`config.mk`:
```
export PLATFORM = ihp-sg13g2
export DESIGN_NAME = pipe_hazard_ctrl_flat
export DESIGN_NICKNAME = d
export VERILOG_FILES = /design/src/rtl/pipe_hazard_ctrl_if.sv /design/src/rtl/pipe_hazard_ctrl.sv /design/src/flat_wrapper.sv
export SDC_FILE = /design/constraint.sdc
export NUM_CORES = 1
export LEC_CHECK = 0
export BUFFER_PORTS_ARGS = -buffer_cell sg13g2_buf_1
export CAP_MARGIN = 20
export CORE_ASPECT_RATIO = 1.75
export CORE_UTILIZATION = 30
export DETAILED_ROUTE_END_ITERATION = 16
export SYNTH_ARGS = -nofsm -noshare
export SYNTH_HDL_FRONTEND = slang
export SYNTH_SLANG_ARGS = --single-unit
```
`constraint.sdc`:
```
create_clock -name clk -period 2.78 [get_ports clk]
set_input_delay 0.417 -clock clk [delete_from_list [all_inputs] [get_ports clk]]
set_output_delay 0.417 -clock clk [all_outputs]
set_load 0.01 [all_outputs]
```
`src/rtl/pipe_hazard_ctrl_if.sv`:
```
// Signal bundle between the pipeline datapath and the hazard controller.
// The datapath (master) reports stage contents; the controller (slave) returns enables/flushes.
interface pipe_hazard_ctrl_if;
  logic [4:0]  id_rs;
  logic [4:0]  id_rt;
  logic        id_uses_rt;
  logic [4:0]  ex_wb_addr;
  logic        ex_wb_write_en;
  logic        ex_is_load;
  logic [4:0]  mem_wb_addr;
  logic        mem_wb_write_en;
  logic [4:0]  wb_wb_addr;
  logic        wb_wb_write_en;
  logic        mem_PC_sel;
  logic        mem_data_mem_en;
  logic        dmem_ready;

  logic        pc_en;
  logic        if_id_en;
  logic        id_ex_en;
  logic        ex_mem_en;
  logic        mem_wb_en;
  logic        if_id_flush;
  logic        id_ex_flush;
  logic        ex_mem_flush;
  logic [1:0]  fwd_a_sel;
  logic [1:0]  fwd_b_sel;
  logic [1:0]  ctrl_state;
  logic [15:0] stall_cnt;
  logic [7:0]  flush_cnt;

  modport master (
    output id_rs, id_rt, id_uses_rt, ex_wb_addr, ex_wb_write_en, ex_is_load,
           mem_wb_addr, mem_wb_write_en, wb_wb_addr, wb_wb_write_en,
           mem_PC_sel, mem_data_mem_en, dmem_ready,
    input  pc_en, if_id_en, id_ex_en, ex_mem_en, mem_wb_en,
           if_id_flush, id_ex_flush, ex_mem_flush,
           fwd_a_sel, fwd_b_sel, ctrl_state, stall_cnt, flush_cnt
  );

  modport slave (
    input  id_rs, id_rt, id_uses_rt, ex_wb_addr, ex_wb_write_en, ex_is_load,
           mem_wb_addr, mem_wb_write_en, wb_wb_addr, wb_wb_write_en,
           mem_PC_sel, mem_data_mem_en, dmem_ready,
    output pc_en, if_id_en, id_ex_en, ex_mem_en, mem_wb_en,
           if_id_flush, id_ex_flush, ex_mem_flush,
           fwd_a_sel, fwd_b_sel, ctrl_state, stall_cnt, flush_cnt
  );
endinterface

```
`src/rtl/pipe_hazard_ctrl.sv`:
```
// Five-stage pipeline hazard controller: load-use stalls, branch flushes, data-memory waits,
// operand forwarding selects and saturating stall/flush performance counters.
module pipe_hazard_ctrl (
  input logic                clk,
  input logic                reset,
  pipe_hazard_ctrl_if.slave  bus
);

  typedef enum logic [1:0] {
    StRun       = 2'd0,
    StLoadStall = 2'd1,
    StFlush     = 2'd2,
    StMemWait   = 2'd3
  } state_e;

  state_e      state_q, state_d;
  logic [15:0] stall_cnt_q;
  logic [7:0]  flush_cnt_q;

  logic load_use;
  logic mem_busy;
  logic front_en;    // pc_en and if_id_en
  logic back_en;     // id_ex_en, ex_mem_en, mem_wb_en
  logic flush3;
  logic id_ex_flush;

  // MEM result is younger than WB, so it wins when both match.
  function automatic logic [1:0] fwd_sel(input logic [4:0] src,
                                         input logic [4:0] mem_addr, input logic mem_we,
                                         input logic [4:0] wb_addr,  input logic wb_we);
    if (mem_we && (mem_addr != 5'd0) && (mem_addr == src)) begin
      return 2'b01;
    end else if (wb_we && (wb_addr != 5'd0) && (wb_addr == src)) begin
      return 2'b10;
    end
    return 2'b00;
  endfunction

  always_comb begin
    load_use = bus.ex_is_load & bus.ex_wb_write_en & (bus.ex_wb_addr != 5'd0) &
               ((bus.ex_wb_addr == bus.id_rs) |
                (bus.id_uses_rt & (bus.ex_wb_addr == bus.id_rt)));
    mem_busy = bus.mem_data_mem_en & ~bus.dmem_ready;

    state_d     = StRun;
    front_en    = 1'b1;
    back_en     = 1'b1;
    flush3      = 1'b0;
    id_ex_flush = 1'b0;

    unique case (state_q)
      StMemWait: begin
        if (!bus.dmem_ready) begin
          front_en = 1'b0;
          back_en  = 1'b0;
          state_d  = StMemWait;
        end else if (bus.mem_PC_sel) begin
          flush3  = 1'b1;
          state_d = StFlush;
        end
      end
      default: begin
        if (mem_busy) begin
          front_en = 1'b0;
          back_en  = 1'b0;
          state_d  = StMemWait;
        end else if (bus.mem_PC_sel) begin
          flush3  = 1'b1;
          state_d = StFlush;
        end else if (load_use && (state_q != StFlush)) begin
          front_en    = 1'b0;
          id_ex_flush = 1'b1;
          state_d     = StLoadStall;
        end
      end
    endcase
  end

  assign bus.pc_en        = front_en;
  assign bus.if_id_en     = front_en;
  assign bus.id_ex_en     = back_en;
  assign bus.ex_mem_en    = back_en;
  assign bus.mem_wb_en    = back_en;
  assign bus.if_id_flush  = flush3;
  assign bus.id_ex_flush  = flush3 | id_ex_flush;
  assign bus.ex_mem_flush = flush3;

  assign bus.fwd_a_sel = fwd_sel(bus.id_rs, bus.mem_wb_addr, bus.mem_wb_write_en,
                                 bus.wb_wb_addr, bus.wb_wb_write_en);
  assign bus.fwd_b_sel = fwd_sel(bus.id_rt, bus.mem_wb_addr, bus.mem_wb_write_en,
                                 bus.wb_wb_addr, bus.wb_wb_write_en);

  always_ff @(posedge clk or negedge reset) begin
    if (!reset) begin
      state_q     <= StRun;
      stall_cnt_q <= 16'd0;
      flush_cnt_q <= 8'd0;
    end else begin
      state_q <= state_d;
      if (!front_en && (stall_cnt_q != 16'hFFFF)) begin
        stall_cnt_q <= stall_cnt_q + 16'd1;
      end
      if (flush3 && (flush_cnt_q != 8'hFF)) begin
        flush_cnt_q <= flush_cnt_q + 8'd1;
      end
    end
  end

  assign bus.ctrl_state = state_q;
  assign bus.stall_cnt  = stall_cnt_q;
  assign bus.flush_cnt  = flush_cnt_q;

endmodule
```
`src/flat_wrapper.sv`:
```
// flat-port wrapper written by rule: the top's interface ports become plain ports
module pipe_hazard_ctrl_flat 
  (clk, reset, bus_id_rs, bus_id_rt, bus_id_uses_rt, bus_ex_wb_addr, bus_ex_wb_write_en, bus_ex_is_load, bus_mem_wb_addr, bus_mem_wb_write_en, bus_wb_wb_addr, bus_wb_wb_write_en, bus_mem_PC_sel, bus_mem_data_mem_en, bus_dmem_ready, bus_pc_en, bus_if_id_en, bus_id_ex_en, bus_ex_mem_en, bus_mem_wb_en, bus_if_id_flush, bus_id_ex_flush, bus_ex_mem_flush, bus_fwd_a_sel, bus_fwd_b_sel, bus_ctrl_state, bus_stall_cnt, bus_flush_cnt);
  pipe_hazard_ctrl_if bus_i ();
  input logic clk;
  input logic reset;
  input wire logic [$bits(bus_i.id_rs)-1:0] bus_id_rs;
  input wire logic [$bits(bus_i.id_rt)-1:0] bus_id_rt;
  input wire logic [$bits(bus_i.id_uses_rt)-1:0] bus_id_uses_rt;
  input wire logic [$bits(bus_i.ex_wb_addr)-1:0] bus_ex_wb_addr;
  input wire logic [$bits(bus_i.ex_wb_write_en)-1:0] bus_ex_wb_write_en;
  input wire logic [$bits(bus_i.ex_is_load)-1:0] bus_ex_is_load;
  input wire logic [$bits(bus_i.mem_wb_addr)-1:0] bus_mem_wb_addr;
  input wire logic [$bits(bus_i.mem_wb_write_en)-1:0] bus_mem_wb_write_en;
  input wire logic [$bits(bus_i.wb_wb_addr)-1:0] bus_wb_wb_addr;
  input wire logic [$bits(bus_i.wb_wb_write_en)-1:0] bus_wb_wb_write_en;
  input wire logic [$bits(bus_i.mem_PC_sel)-1:0] bus_mem_PC_sel;
  input wire logic [$bits(bus_i.mem_data_mem_en)-1:0] bus_mem_data_mem_en;
  input wire logic [$bits(bus_i.dmem_ready)-1:0] bus_dmem_ready;
  output wire logic [$bits(bus_i.pc_en)-1:0] bus_pc_en;
  output wire logic [$bits(bus_i.if_id_en)-1:0] bus_if_id_en;
  output wire logic [$bits(bus_i.id_ex_en)-1:0] bus_id_ex_en;
  output wire logic [$bits(bus_i.ex_mem_en)-1:0] bus_ex_mem_en;
  output wire logic [$bits(bus_i.mem_wb_en)-1:0] bus_mem_wb_en;
  output wire logic [$bits(bus_i.if_id_flush)-1:0] bus_if_id_flush;
  output wire logic [$bits(bus_i.id_ex_flush)-1:0] bus_id_ex_flush;
  output wire logic [$bits(bus_i.ex_mem_flush)-1:0] bus_ex_mem_flush;
  output wire logic [$bits(bus_i.fwd_a_sel)-1:0] bus_fwd_a_sel;
  output wire logic [$bits(bus_i.fwd_b_sel)-1:0] bus_fwd_b_sel;
  output wire logic [$bits(bus_i.ctrl_state)-1:0] bus_ctrl_state;
  output wire logic [$bits(bus_i.stall_cnt)-1:0] bus_stall_cnt;
  output wire logic [$bits(bus_i.flush_cnt)-1:0] bus_flush_cnt;
  assign bus_i.id_rs = bus_id_rs;
  assign bus_i.id_rt = bus_id_rt;
  assign bus_i.id_uses_rt = bus_id_uses_rt;
  assign bus_i.ex_wb_addr = bus_ex_wb_addr;
  assign bus_i.ex_wb_write_en = bus_ex_wb_write_en;
  assign bus_i.ex_is_load = bus_ex_is_load;
  assign bus_i.mem_wb_addr = bus_mem_wb_addr;
  assign bus_i.mem_wb_write_en = bus_mem_wb_write_en;
  assign bus_i.wb_wb_addr = bus_wb_wb_addr;
  assign bus_i.wb_wb_write_en = bus_wb_wb_write_en;
  assign bus_i.mem_PC_sel = bus_mem_PC_sel;
  assign bus_i.mem_data_mem_en = bus_mem_data_mem_en;
  assign bus_i.dmem_ready = bus_dmem_ready;
  assign bus_pc_en = bus_i.pc_en;
  assign bus_if_id_en = bus_i.if_id_en;
  assign bus_id_ex_en = bus_i.id_ex_en;
  assign bus_ex_mem_en = bus_i.ex_mem_en;
  assign bus_mem_wb_en = bus_i.mem_wb_en;
  assign bus_if_id_flush = bus_i.if_id_flush;
  assign bus_id_ex_flush = bus_i.id_ex_flush;
  assign bus_ex_mem_flush = bus_i.ex_mem_flush;
  assign bus_fwd_a_sel = bus_i.fwd_a_sel;
  assign bus_fwd_b_sel = bus_i.fwd_b_sel;
  assign bus_ctrl_state = bus_i.ctrl_state;
  assign bus_stall_cnt = bus_i.stall_cnt;
  assign bus_flush_cnt = bus_i.flush_cnt;
  pipe_hazard_ctrl u_core (.clk(clk), .reset(reset), .bus(bus_i));
endmodule
```
==> results of run 1 <==
==> layout make-up <==
cell class / count / share of cell area, %
timing repair buffer: 77 / 16.26
multi-input combinational: 127 / 43.45
sequential: 26 / 37.06
clock buffer: 5 / 2.112
clock inverter: 2 / 0.3168
inverter: 5 / 0.7920
==> flip-flops by register name, summed over array words and instances (netlist names) <==
signal                 count
u_core.bus.flush_cnt       8
u_core.bus.stall_cnt      16
u_core.bus.ctrl_state      2
==> power by group through the flow <==
| stage | Clock [mW] | Sequential [mW] | Combinational [mW] |
|---|---|---|---|
| 5_1_grt | 0.169 | 0.679 | 0.214 |
| 3_3_place_gp | 0 | 0.675 | 0.191 |
| 2_1_floorplan | 0 | 0.682 | 0.0882 |
| 4_1_cts | 0.154 | 0.669 | 0.194 |
| 3_5_place_dp | 0 | 0.676 | 0.193 |
| 6_report | 0.148 | 0.668 | 0.189 |
==> placed cells by master, fill, tap and decap left out, types with 6 or more instances in the layout <==
| cell type | count |
|---|---|
| buf_1 | 77 |
| xor2_1 | 27 |
| dfrbpq_1 | 26 |
| xnor2_1 | 18 |
| nand3_1 | 12 |
| a21oi_1 | 8 |
| inv_1 | 7 |
| and2_1 | 7 |
| nor4_1 | 6 |
| nor2_1 | 6 |
==> per-layer routing <==
layer | share of wire, % | routed length, µm
Metal2 | 56 | 3757
Metal3 | 44 | 2949
Metal4 | 0.34 | 23
Metal5 | 0 | 0
==> kinds of logic after synthesis <==
family / Yosys count / share of synthesized area (%)
buf+inv: 11 / 3.297
flops: 26 / 44.52
simple gates: 63 / 22.26
xor+xnor: 45 / 22.83
compound gates: 17 / 5.831
mux: 2 / 1.268
==> worst paths after layout <==
path	startpoint	end	slack, ns	depth (start not counted)
worst max-delay path	bus_id_rt[1]	bus_pc_en	0.90	7
worst min-delay path	u_core.bus.flush_cnt[5]	u_core.bus.flush_cnt[5]	0.30	1
worst max register to register	u_core.bus.ctrl_state[1]	u_core.bus.stall_cnt[13]	1.35	6
worst min register to register	u_core.bus.flush_cnt[5]	u_core.bus.flush_cnt[5]	0.30	1
max in group asynchronous	reset	u_core.bus.stall_cnt[3]	1.76	3
min in group asynchronous	reset	u_core.bus.stall_cnt[9]	0.47	1
==> impl_metrics.yaml, run 1 <==
sta:
  rsz0062_at_grt: "no"
  finClkSkew_ns: 0.003830
  min_period_ns: 1.883
  final_max_slew_viol_count: 0
  max_clock_freq_mhz: 531.1
  hold_violations: 0
  worstMarginPinSlew_ns: 0.3494
  fin_crit_sh_pct: 67.74
  drv_fanout: 0
  fin_ws_ns: 0.8969
  setup_viol: 0
  worst_hold_slack_ns: 0.2953
  finalSetupTns_ns: 0
  timing.slew.headroom_pct: 86.06
finish:
  seq_area_um2: 1274
  multiInputGateArea_um2: 1493
  final_area_um2: 3436
  fin_util_pct: 37.51
  syn_to_final_growth_pct: 20.10
  nets: 277
  drive_above_1_share_pct: 4.132
  num-fill-cells: 603
  insertedDiodeCount: 0
  layout.cells.non_filler: 242
synth:
  seq_area_frac_synth_pct: 44.52
  synthesis.nets: 199
  synth-seq-cells: 26
  ys_types: 29
  synth_flop_cell: "dfrbpq_1"
  ys_warn_count: 1
  synth.most_common_cell: "xor2_1"
  netlist_area_um2: 2861
  synth_top_area_cell: "dfrbpq_1"
  synthTopCellsByArea: "dfrbpq_1, xor2_1, xnor2_1"
  yosysTopAreaCellShare_pct: 44.52
  syn-instance-count: 164
  synth_common_cells: "xor2_1, dfrbpq_1, xnor2_1"
  synth_area_per_cell_um2: 17.45
clock_network:
  path_clk_slew_ns: 0.04
  root_buffer: "buf_4"
  clock_latency_ns: 0.19
  cts_buffer_depth: 2
  hold_buffers: 0
  cts.sinks: 26
  h-tree-depth: 2
  cts_resized: 0
  cts_made_buffers: 5
  postCtsSetupBuffers: 0
  tritoncts: "done"
worst_setup_path:
  crit_chain: "buf_1, xor2_1, nor4_1, a22oi_1, o21ai_1, inv_1, buf_1"
  cp-end-kind: "output port"
  cp_common_cell: "buf_1"
  critPathBufInv: 3
  worstSetupStartpointType: "input port"
  worstPathMaxFanout: 7
  max_stage_delay_ns: 0.31
  worstSetupPathType: "in -> out"
  crit_required_ns: 2.36
  arrival_ns: 1.47
  crit_family: "compound AO/OA/AOI/OAI gates"
  cp_slowest_cell: "o21ai_1"
global_routing:
  track_usage_pct: 5.398
  metal3_usage_pct: 8.055
  globalRoute.totalOverflow: 0
  use_metal4_pct: 0
  grt_start_max_net_pins: 9
  antenna_found_initial: 0
  metal2_usage_pct: 14.50
  grt_busiest_layer: "Metal2"
  grt_pass1_vias: 1524
  grt_pass1_wl_um: 10270
power:
  seqPwrFrac_pct: 66.5
  power.switching_mw: 0.2326
  ir_drop_mv: 1.272
  p_clk_share_pct: 14.7
  total_power_mw: 1.004
  power_frac_comb_pct: 18.8
  power.internal_mw: 0.7715
  power_density_nw_per_um2: 292.3
  switching_share_pct: 23.15
  leakagePower_nw: 367.6
placement:
  dp.final_hpwl_um: 5762
  gp_congestion: 0.6065
  dp_slack_ns: 0.9185
  io_buffer_count: 72
  dpl.cell_count: 235
  place_area_um2: 3353
floorplan:
  fp-row-count: 33
  io_pins: 73
  initial_core_util_pct: 31.23
  dieArea_um2: 17870
  chipWidth_um: 108.8
  die-height_um: 164.2
  nWellTaps: 0
  core_area_um2: 9161
route:
  routed_wl_um: 6731
  postRouteAntennaNets: 0
  drc: 0
  vias: 1391
  first_iter_violations: 67
  drtPass1Iterations: 4
  wire_per_inst_um: 27.81
  via_per_inst: 5.748
outcome:
  status: "finished clean"
hold_path:
  hold_class: "reg -> reg"
run:
  drv_cap: 0
Power figures use the tool's default switching activity.
==> run 2: changes to the inputs <==
- clock period: 2.78 -> 1.9 ns (I/O delays scaled with it)
==> run 2 against run 1 <==
  * Utilization up 0.079 points
  * Critical path depth did not move
  * Global-route usage is 0.20 points lower
  * Hold slack got worse by 0.011 ns
  * Largest cell class unchanged
  * Largest power group unchanged
==> impl_metrics.yaml, run 2 (same netlist as run 1, synthesis figures left out) <==
outcome:
  status: "finished clean"
sta:
  fin_crit_sh_pct: 81.13
  min_period_ns: 1.541
  final_max_slew_viol_count: 0
  timing.slew.headroom_pct: 87.63
  drv_fanout: 0
  finClkSkew_ns: 0.005610
  worstMarginPinSlew_ns: 0.3102
  hold_violations: 0
  setup_viol: 0
  max_clock_freq_mhz: 648.7
  rsz0062_at_grt: "no"
  finalSetupTns_ns: 0
finish:
  largest_reg_flops: 16
  multiInputGateArea_um2: 1493
  drive_above_1_share_pct: 4.115
  insertedDiodeCount: 0
  seq_area_um2: 1274
  final_common_cell: "buf_1"
  num-fill-cells: 608
  mostFrequentLayoutCells: "buf_1, xor2_1, dfrbpq_1"
  final_area_um2: 3444
  syn_to_final_growth_pct: 20.36
  nets: 278
clock_network:
  hold_buffers: 0
  tritoncts: "done"
  clock_latency_ns: 0.19
  cts.sinks: 26
  postCtsSetupBuffers: 0
  cts_buffer_depth: 2
  path_clk_slew_ns: 0.05
  cts_resized: 0
  h-tree-depth: 2
  cts_made_buffers: 5
  root_buffer: "buf_4"
placement:
  io_buffer_count: 72
  gp_congestion: 0.6041
  place_area_um2: 3360
  dp.final_hpwl_um: 5683
floorplan:
  dieArea_um2: 17870
  fp-row-count: 33
  initial_core_util_pct: 31.23
  die-height_um: 164.2
  nWellTaps: 0
  chipWidth_um: 108.8
  core_area_um2: 9161
  io_pins: 73
worst_setup_path:
  cp_common_cell: "buf_1"
  rr_worst_depth: 6
  cp_slowest_cell: "o21ai_1"
  worstPathMaxFanout: 7
  worstSetupPathType: "in -> out"
  max_stage_delay_ns: 0.29
  crit_chain: "buf_1, xor2_1, nor4_1, a22oi_1, o21ai_1, inv_1, buf_1"
  r2r-end: "u_core.bus.stall_cnt[11]"
  worstSetupStartpointType: "input port"
  crit_start: "bus_id_rt[0]"
  reg2reg_from: "u_core.bus.stall_cnt[0]"
  crit_required_ns: 1.62
  cp-end-kind: "output port"
  r2r_slack_ns: 0.56
  arrival_ns: 1.26
hold_path:
  hold_path_end: "u_core.bus.ctrl_state[1]"
  hold_depth: 2
  hp-start: "bus_mem_PC_sel"
  hold_class: "in -> reg"
power:
  leakagePower_nw: 365.8
  p_clk_share_pct: 14.6
  power_density_nw_per_um2: 426.2
  power.internal_mw: 1.129
  switching_share_pct: 23.03
  seqPwrFrac_pct: 66.5
  ir_drop_mv: 3.538
  power.switching_mw: 0.3380
  power_frac_comb_pct: 18.8
route:
  wire_per_inst_um: 27.17
  drtPass1Iterations: 4
  first_iter_violations: 75
  routed_wl_um: 6603
  postRouteAntennaNets: 0
  drc: 0
  vias: 1440
  via_per_inst: 5.926
run:
  drv_cap: 0
global_routing:
  grt_start_max_net_pins: 9
  antenna_found_initial: 0
  globalRoute.totalOverflow: 0
  track_usage_pct: 5.201
  grt_pass1_wl_um: 9972
  grt_pass1_vias: 1490
run 2: cell count changes in the layout (fill, tap and decap cells not counted), sizes merged:
cell and change:
buf +1
run 2: power groups by stage:
| stage | logic (mW) | registers, mW | clock network [mW] |
|---|---|---|---|
| 2_1_floorplan | 0.129 | 0.997 | 0 |
| 3_3_place_gp | 0.278 | 0.989 | 0 |
| 3_5_place_dp | 0.280 | 0.991 | 0 |
| 4_1_cts | 0.282 | 0.981 | 0.225 |
| 5_1_grt | 0.308 | 0.991 | 0.245 |
| 6_report | 0.276 | 0.977 | 0.215 |
run 2: how the worst max path moves through the flow:
stage	end	slack (ns)	depth (start not counted)
final	bus_if_id_en	0.36	7
after floorplan	bus_pc_en	0.56	8
after global placement	u_core.bus.stall_cnt[0]	0.31	8
after CTS	bus_if_id_en	0.33	7
after detailed placement	u_core.bus.stall_cnt[0]	0.25	8
after global routing	bus_if_id_en	0.20	7
run 2: area by class of cell:
class,count,area share (%)
clock inverters,2,0.3161
inverters,5,0.7903
flip-flops and latches,26,36.99
repair buffers,78,16.44
multi-input cells,127,43.36
clock buffers,5,2.107
run 2: stage by stage:
stage | util, % | worst slack (ns) | power, mW | std cells | hold slack (ns)
after floorplan | - | 0.5586 | 1.126 | 164 | 0.2942
after CTS | 37.59 | 0.3345 | 1.488 | 243 | 0.2790
after detailed placement | 36.68 | 0.2507 | 1.271 | 236 | 0.2855
after global routing | 37.59 | 0.2014 | 1.543 | 243 | 0.2699
after global placement | 36.68 | 0.3051 | 1.267 | 236 | 0.2823
final | 37.59 | 0.3586 | 1.468 | 243 | 0.2838
run 2: worst max-delay path, delay by kind of cell:
kind	cells	cell delay [ns]
AOI/OAI and AO/OA	2	0.40
buffers and inverters	3	0.30
xor gates and xnor gates	1	0.13
and+or+nand+nor	1	0.15
run 2: per-layer routing:
layer   wire [µm]  GRT usage, %  vias up
Metal3       3067         8.035       37
Metal2       3371         13.47      653
Metal5          0             0        -
Metal4        164        0.1107        0
Metal1          -             -      750
==> run 3: changes to the inputs <==
- clock period: 1.9 -> 1.4 ns (I/O delays scaled with it)
==> run 3 against run 2 <==
  * Sequential share of layout area shrank 1.8 points
  * Global-route usage grew 0.12 points
  * Critical path depth grew 2
  * Register-to-register slack lost 0.45 ns
  * Clock skew shrank 0.0024 ns
  * Final area grew 5.0%
  * Flip-flop and latch count is the same
  * Utilization grew 1.9 points
  * Setup slack lost 0.27 ns
  * Critical path type unchanged
  * Highest routed layer unchanged
==> impl_metrics.yaml, run 3 (same netlist as run 1, synthesis figures left out) <==
worst_setup_path:
  worstSetupPathType: "in -> out"
  cp-end-kind: "output port"
  worstPathMaxFanout: 3
  crit_chain: "buf_2, xor2_1, nor4_2, a22oi_1, o21ai_1, buf_2, buf_2, inv_1, buf_1"
  crit_required_ns: 1.19
  cp_common_cell: "buf_2"
  crit_family: "buffers and inverters"
  arrival_ns: 1.11
  critPathBufInv: 5
  worstSetupStartpointType: "input port"
  cp_slowest_cell: "nor4_2"
  max_stage_delay_ns: 0.17
sta:
  fin_crit_sh_pct: 94.02
  hold_violations: 0
  final_max_slew_viol_count: 0
  worstMarginPinSlew_ns: 0.2284
  finClkSkew_ns: 0.003200
  timing.slew.headroom_pct: 90.89
  min_period_ns: 1.316
  finalSetupTns_ns: 0
  setup_viol: 0
  worst_hold_slack_ns: 0.2366
  drv_fanout: 0
  max_clock_freq_mhz: 759.7
power:
  ir_drop_mv: 4.088
  power_density_nw_per_um2: 561.1
  leakagePower_nw: 355.5
clock_network:
  clock_latency_ns: 0.19
  tritoncts: "done"
  h-tree-depth: 2
  cts.sinks: 26
  cts_buffer_depth: 2
  root_buffer: "buf_4"
  cts_made_buffers: 5
  path_clk_slew_ns: 0.05
global_routing:
  globalRoute.totalOverflow: 0
  grt_pass1_vias: 1564
  grt_pass1_wl_um: 10300
  track_usage_pct: 5.317
  grt_start_max_net_pins: 9
  antenna_found_initial: 0
run:
  drv_cap: 0
finish:
  nets: 295
  num-fill-cells: 604
  largest_reg_flops: 16
  mostFrequentLayoutCells: "buf_1, xor2_1, dfrbpq_1"
  final_common_cell: "buf_1"
  syn_to_final_growth_pct: 26.38
  final_area_um2: 3616
  drive_above_1_share_pct: 8.077
  insertedDiodeCount: 0
hold_path:
  hold_class: "in -> reg"
route:
  postRouteAntennaNets: 0
  wire_per_inst_um: 26.60
  drtPass1Iterations: 4
  via_per_inst: 5.685
  drc: 0
  routed_wl_um: 6915
  vias: 1478
  first_iter_violations: 50
placement:
  place_area_um2: 3449
  gp_congestion: 0.6147
  dp.final_hpwl_um: 5857
  io_buffer_count: 72
floorplan:
  nWellTaps: 0
  die-height_um: 164.2
  initial_core_util_pct: 31.23
  core_area_um2: 9161
  chipWidth_um: 108.8
  dieArea_um2: 17870
  fp-row-count: 33
  io_pins: 73
outcome:
  status: "finished clean"
run 3: cell types whose count changed in the layout (fill, tap and decap cells not counted):
| cell | previous run | this run |
|---|---|---|
| nor4_1 | 6 | 3 |
| buf_1 | 78 | 89 |
| and2_2 | 1 | 2 |
| nor4_2 | 0 | 3 |
| and2_1 | 7 | 6 |
| buf_2 | 0 | 6 |
| nor2_2 | 0 | 1 |
| nor2_1 | 6 | 5 |
run 3: layout make-up:
cell class,count,area (µm²),share of cell area (%)
Multi-Input combinational cell,127,1531,42.35
Inverter,5,27.22,0.7526
Sequential cell,26,1274,35.22
Clock buffer,5,72.58,2.007
Clock inverter,2,10.89,0.3011
Timing Repair Buffer,95,700.4,19.37
run 3: final timing paths:
kind / start / to / cells after the start / slack (ns)
hold reg to reg: u_core.bus.flush_cnt[5] / u_core.bus.flush_cnt[5] / 1 / 0.29
min in group asynchronous: reset / u_core.bus.stall_cnt[8] / 1 / 0.28
max in group asynchronous: reset / u_core.bus.stall_cnt[5] / 2 / 0.82
setup / recovery: bus_ex_wb_addr[3] / bus_pc_en / 9 / 0.08
setup reg to reg: u_core.bus.stall_cnt[3] / u_core.bus.stall_cnt[11] / 6 / 0.11
hold / removal: bus_mem_PC_sel / u_core.bus.ctrl_state[1] / 2 / 0.24
run 3: power breakdown:
group | internal [mW] | total (mW) | switching, mW
logic | 0.200 | 0.437 | 0.237
clock network | 0.136 | 0.292 | 0.155
registers | 1.22 | 1.30 | 0.0824
run 3: through the flow:
stage / setup slack (ns) / total power [mW] / cells / utilization (%)
after floorplan: 0.1511 / 1.529 / 164 / -
after global placement: 0.03030 / 1.744 / 248 / 37.65
after detailed placement: -0.01621 / 1.753 / 248 / 37.65
after CTS: 0.03828 / 2.043 / 256 / 38.64
after global routing: -0.003662 / 2.133 / 260 / 39.47
final: 0.08371 / 2.029 / 260 / 39.47
run 3: repair_timing:
| action | in CTS | in global routing |
|---|---|---|
| setup endpoints to repair | 2 | 14 |
| gates resized for setup | 0 | 10 |
| hold buffers | 0 | 0 |
| setup buffers | 1 | 4 |
| pin swaps | 0 | 7 |
run 3: routing by layer:
layer	share of wire [%]	wire length, µm	track usage (%)
Metal2	55	3797	14.30
Metal3	44	3057	7.916
Metal4	0.87	60	0
Metal5	0	0	0
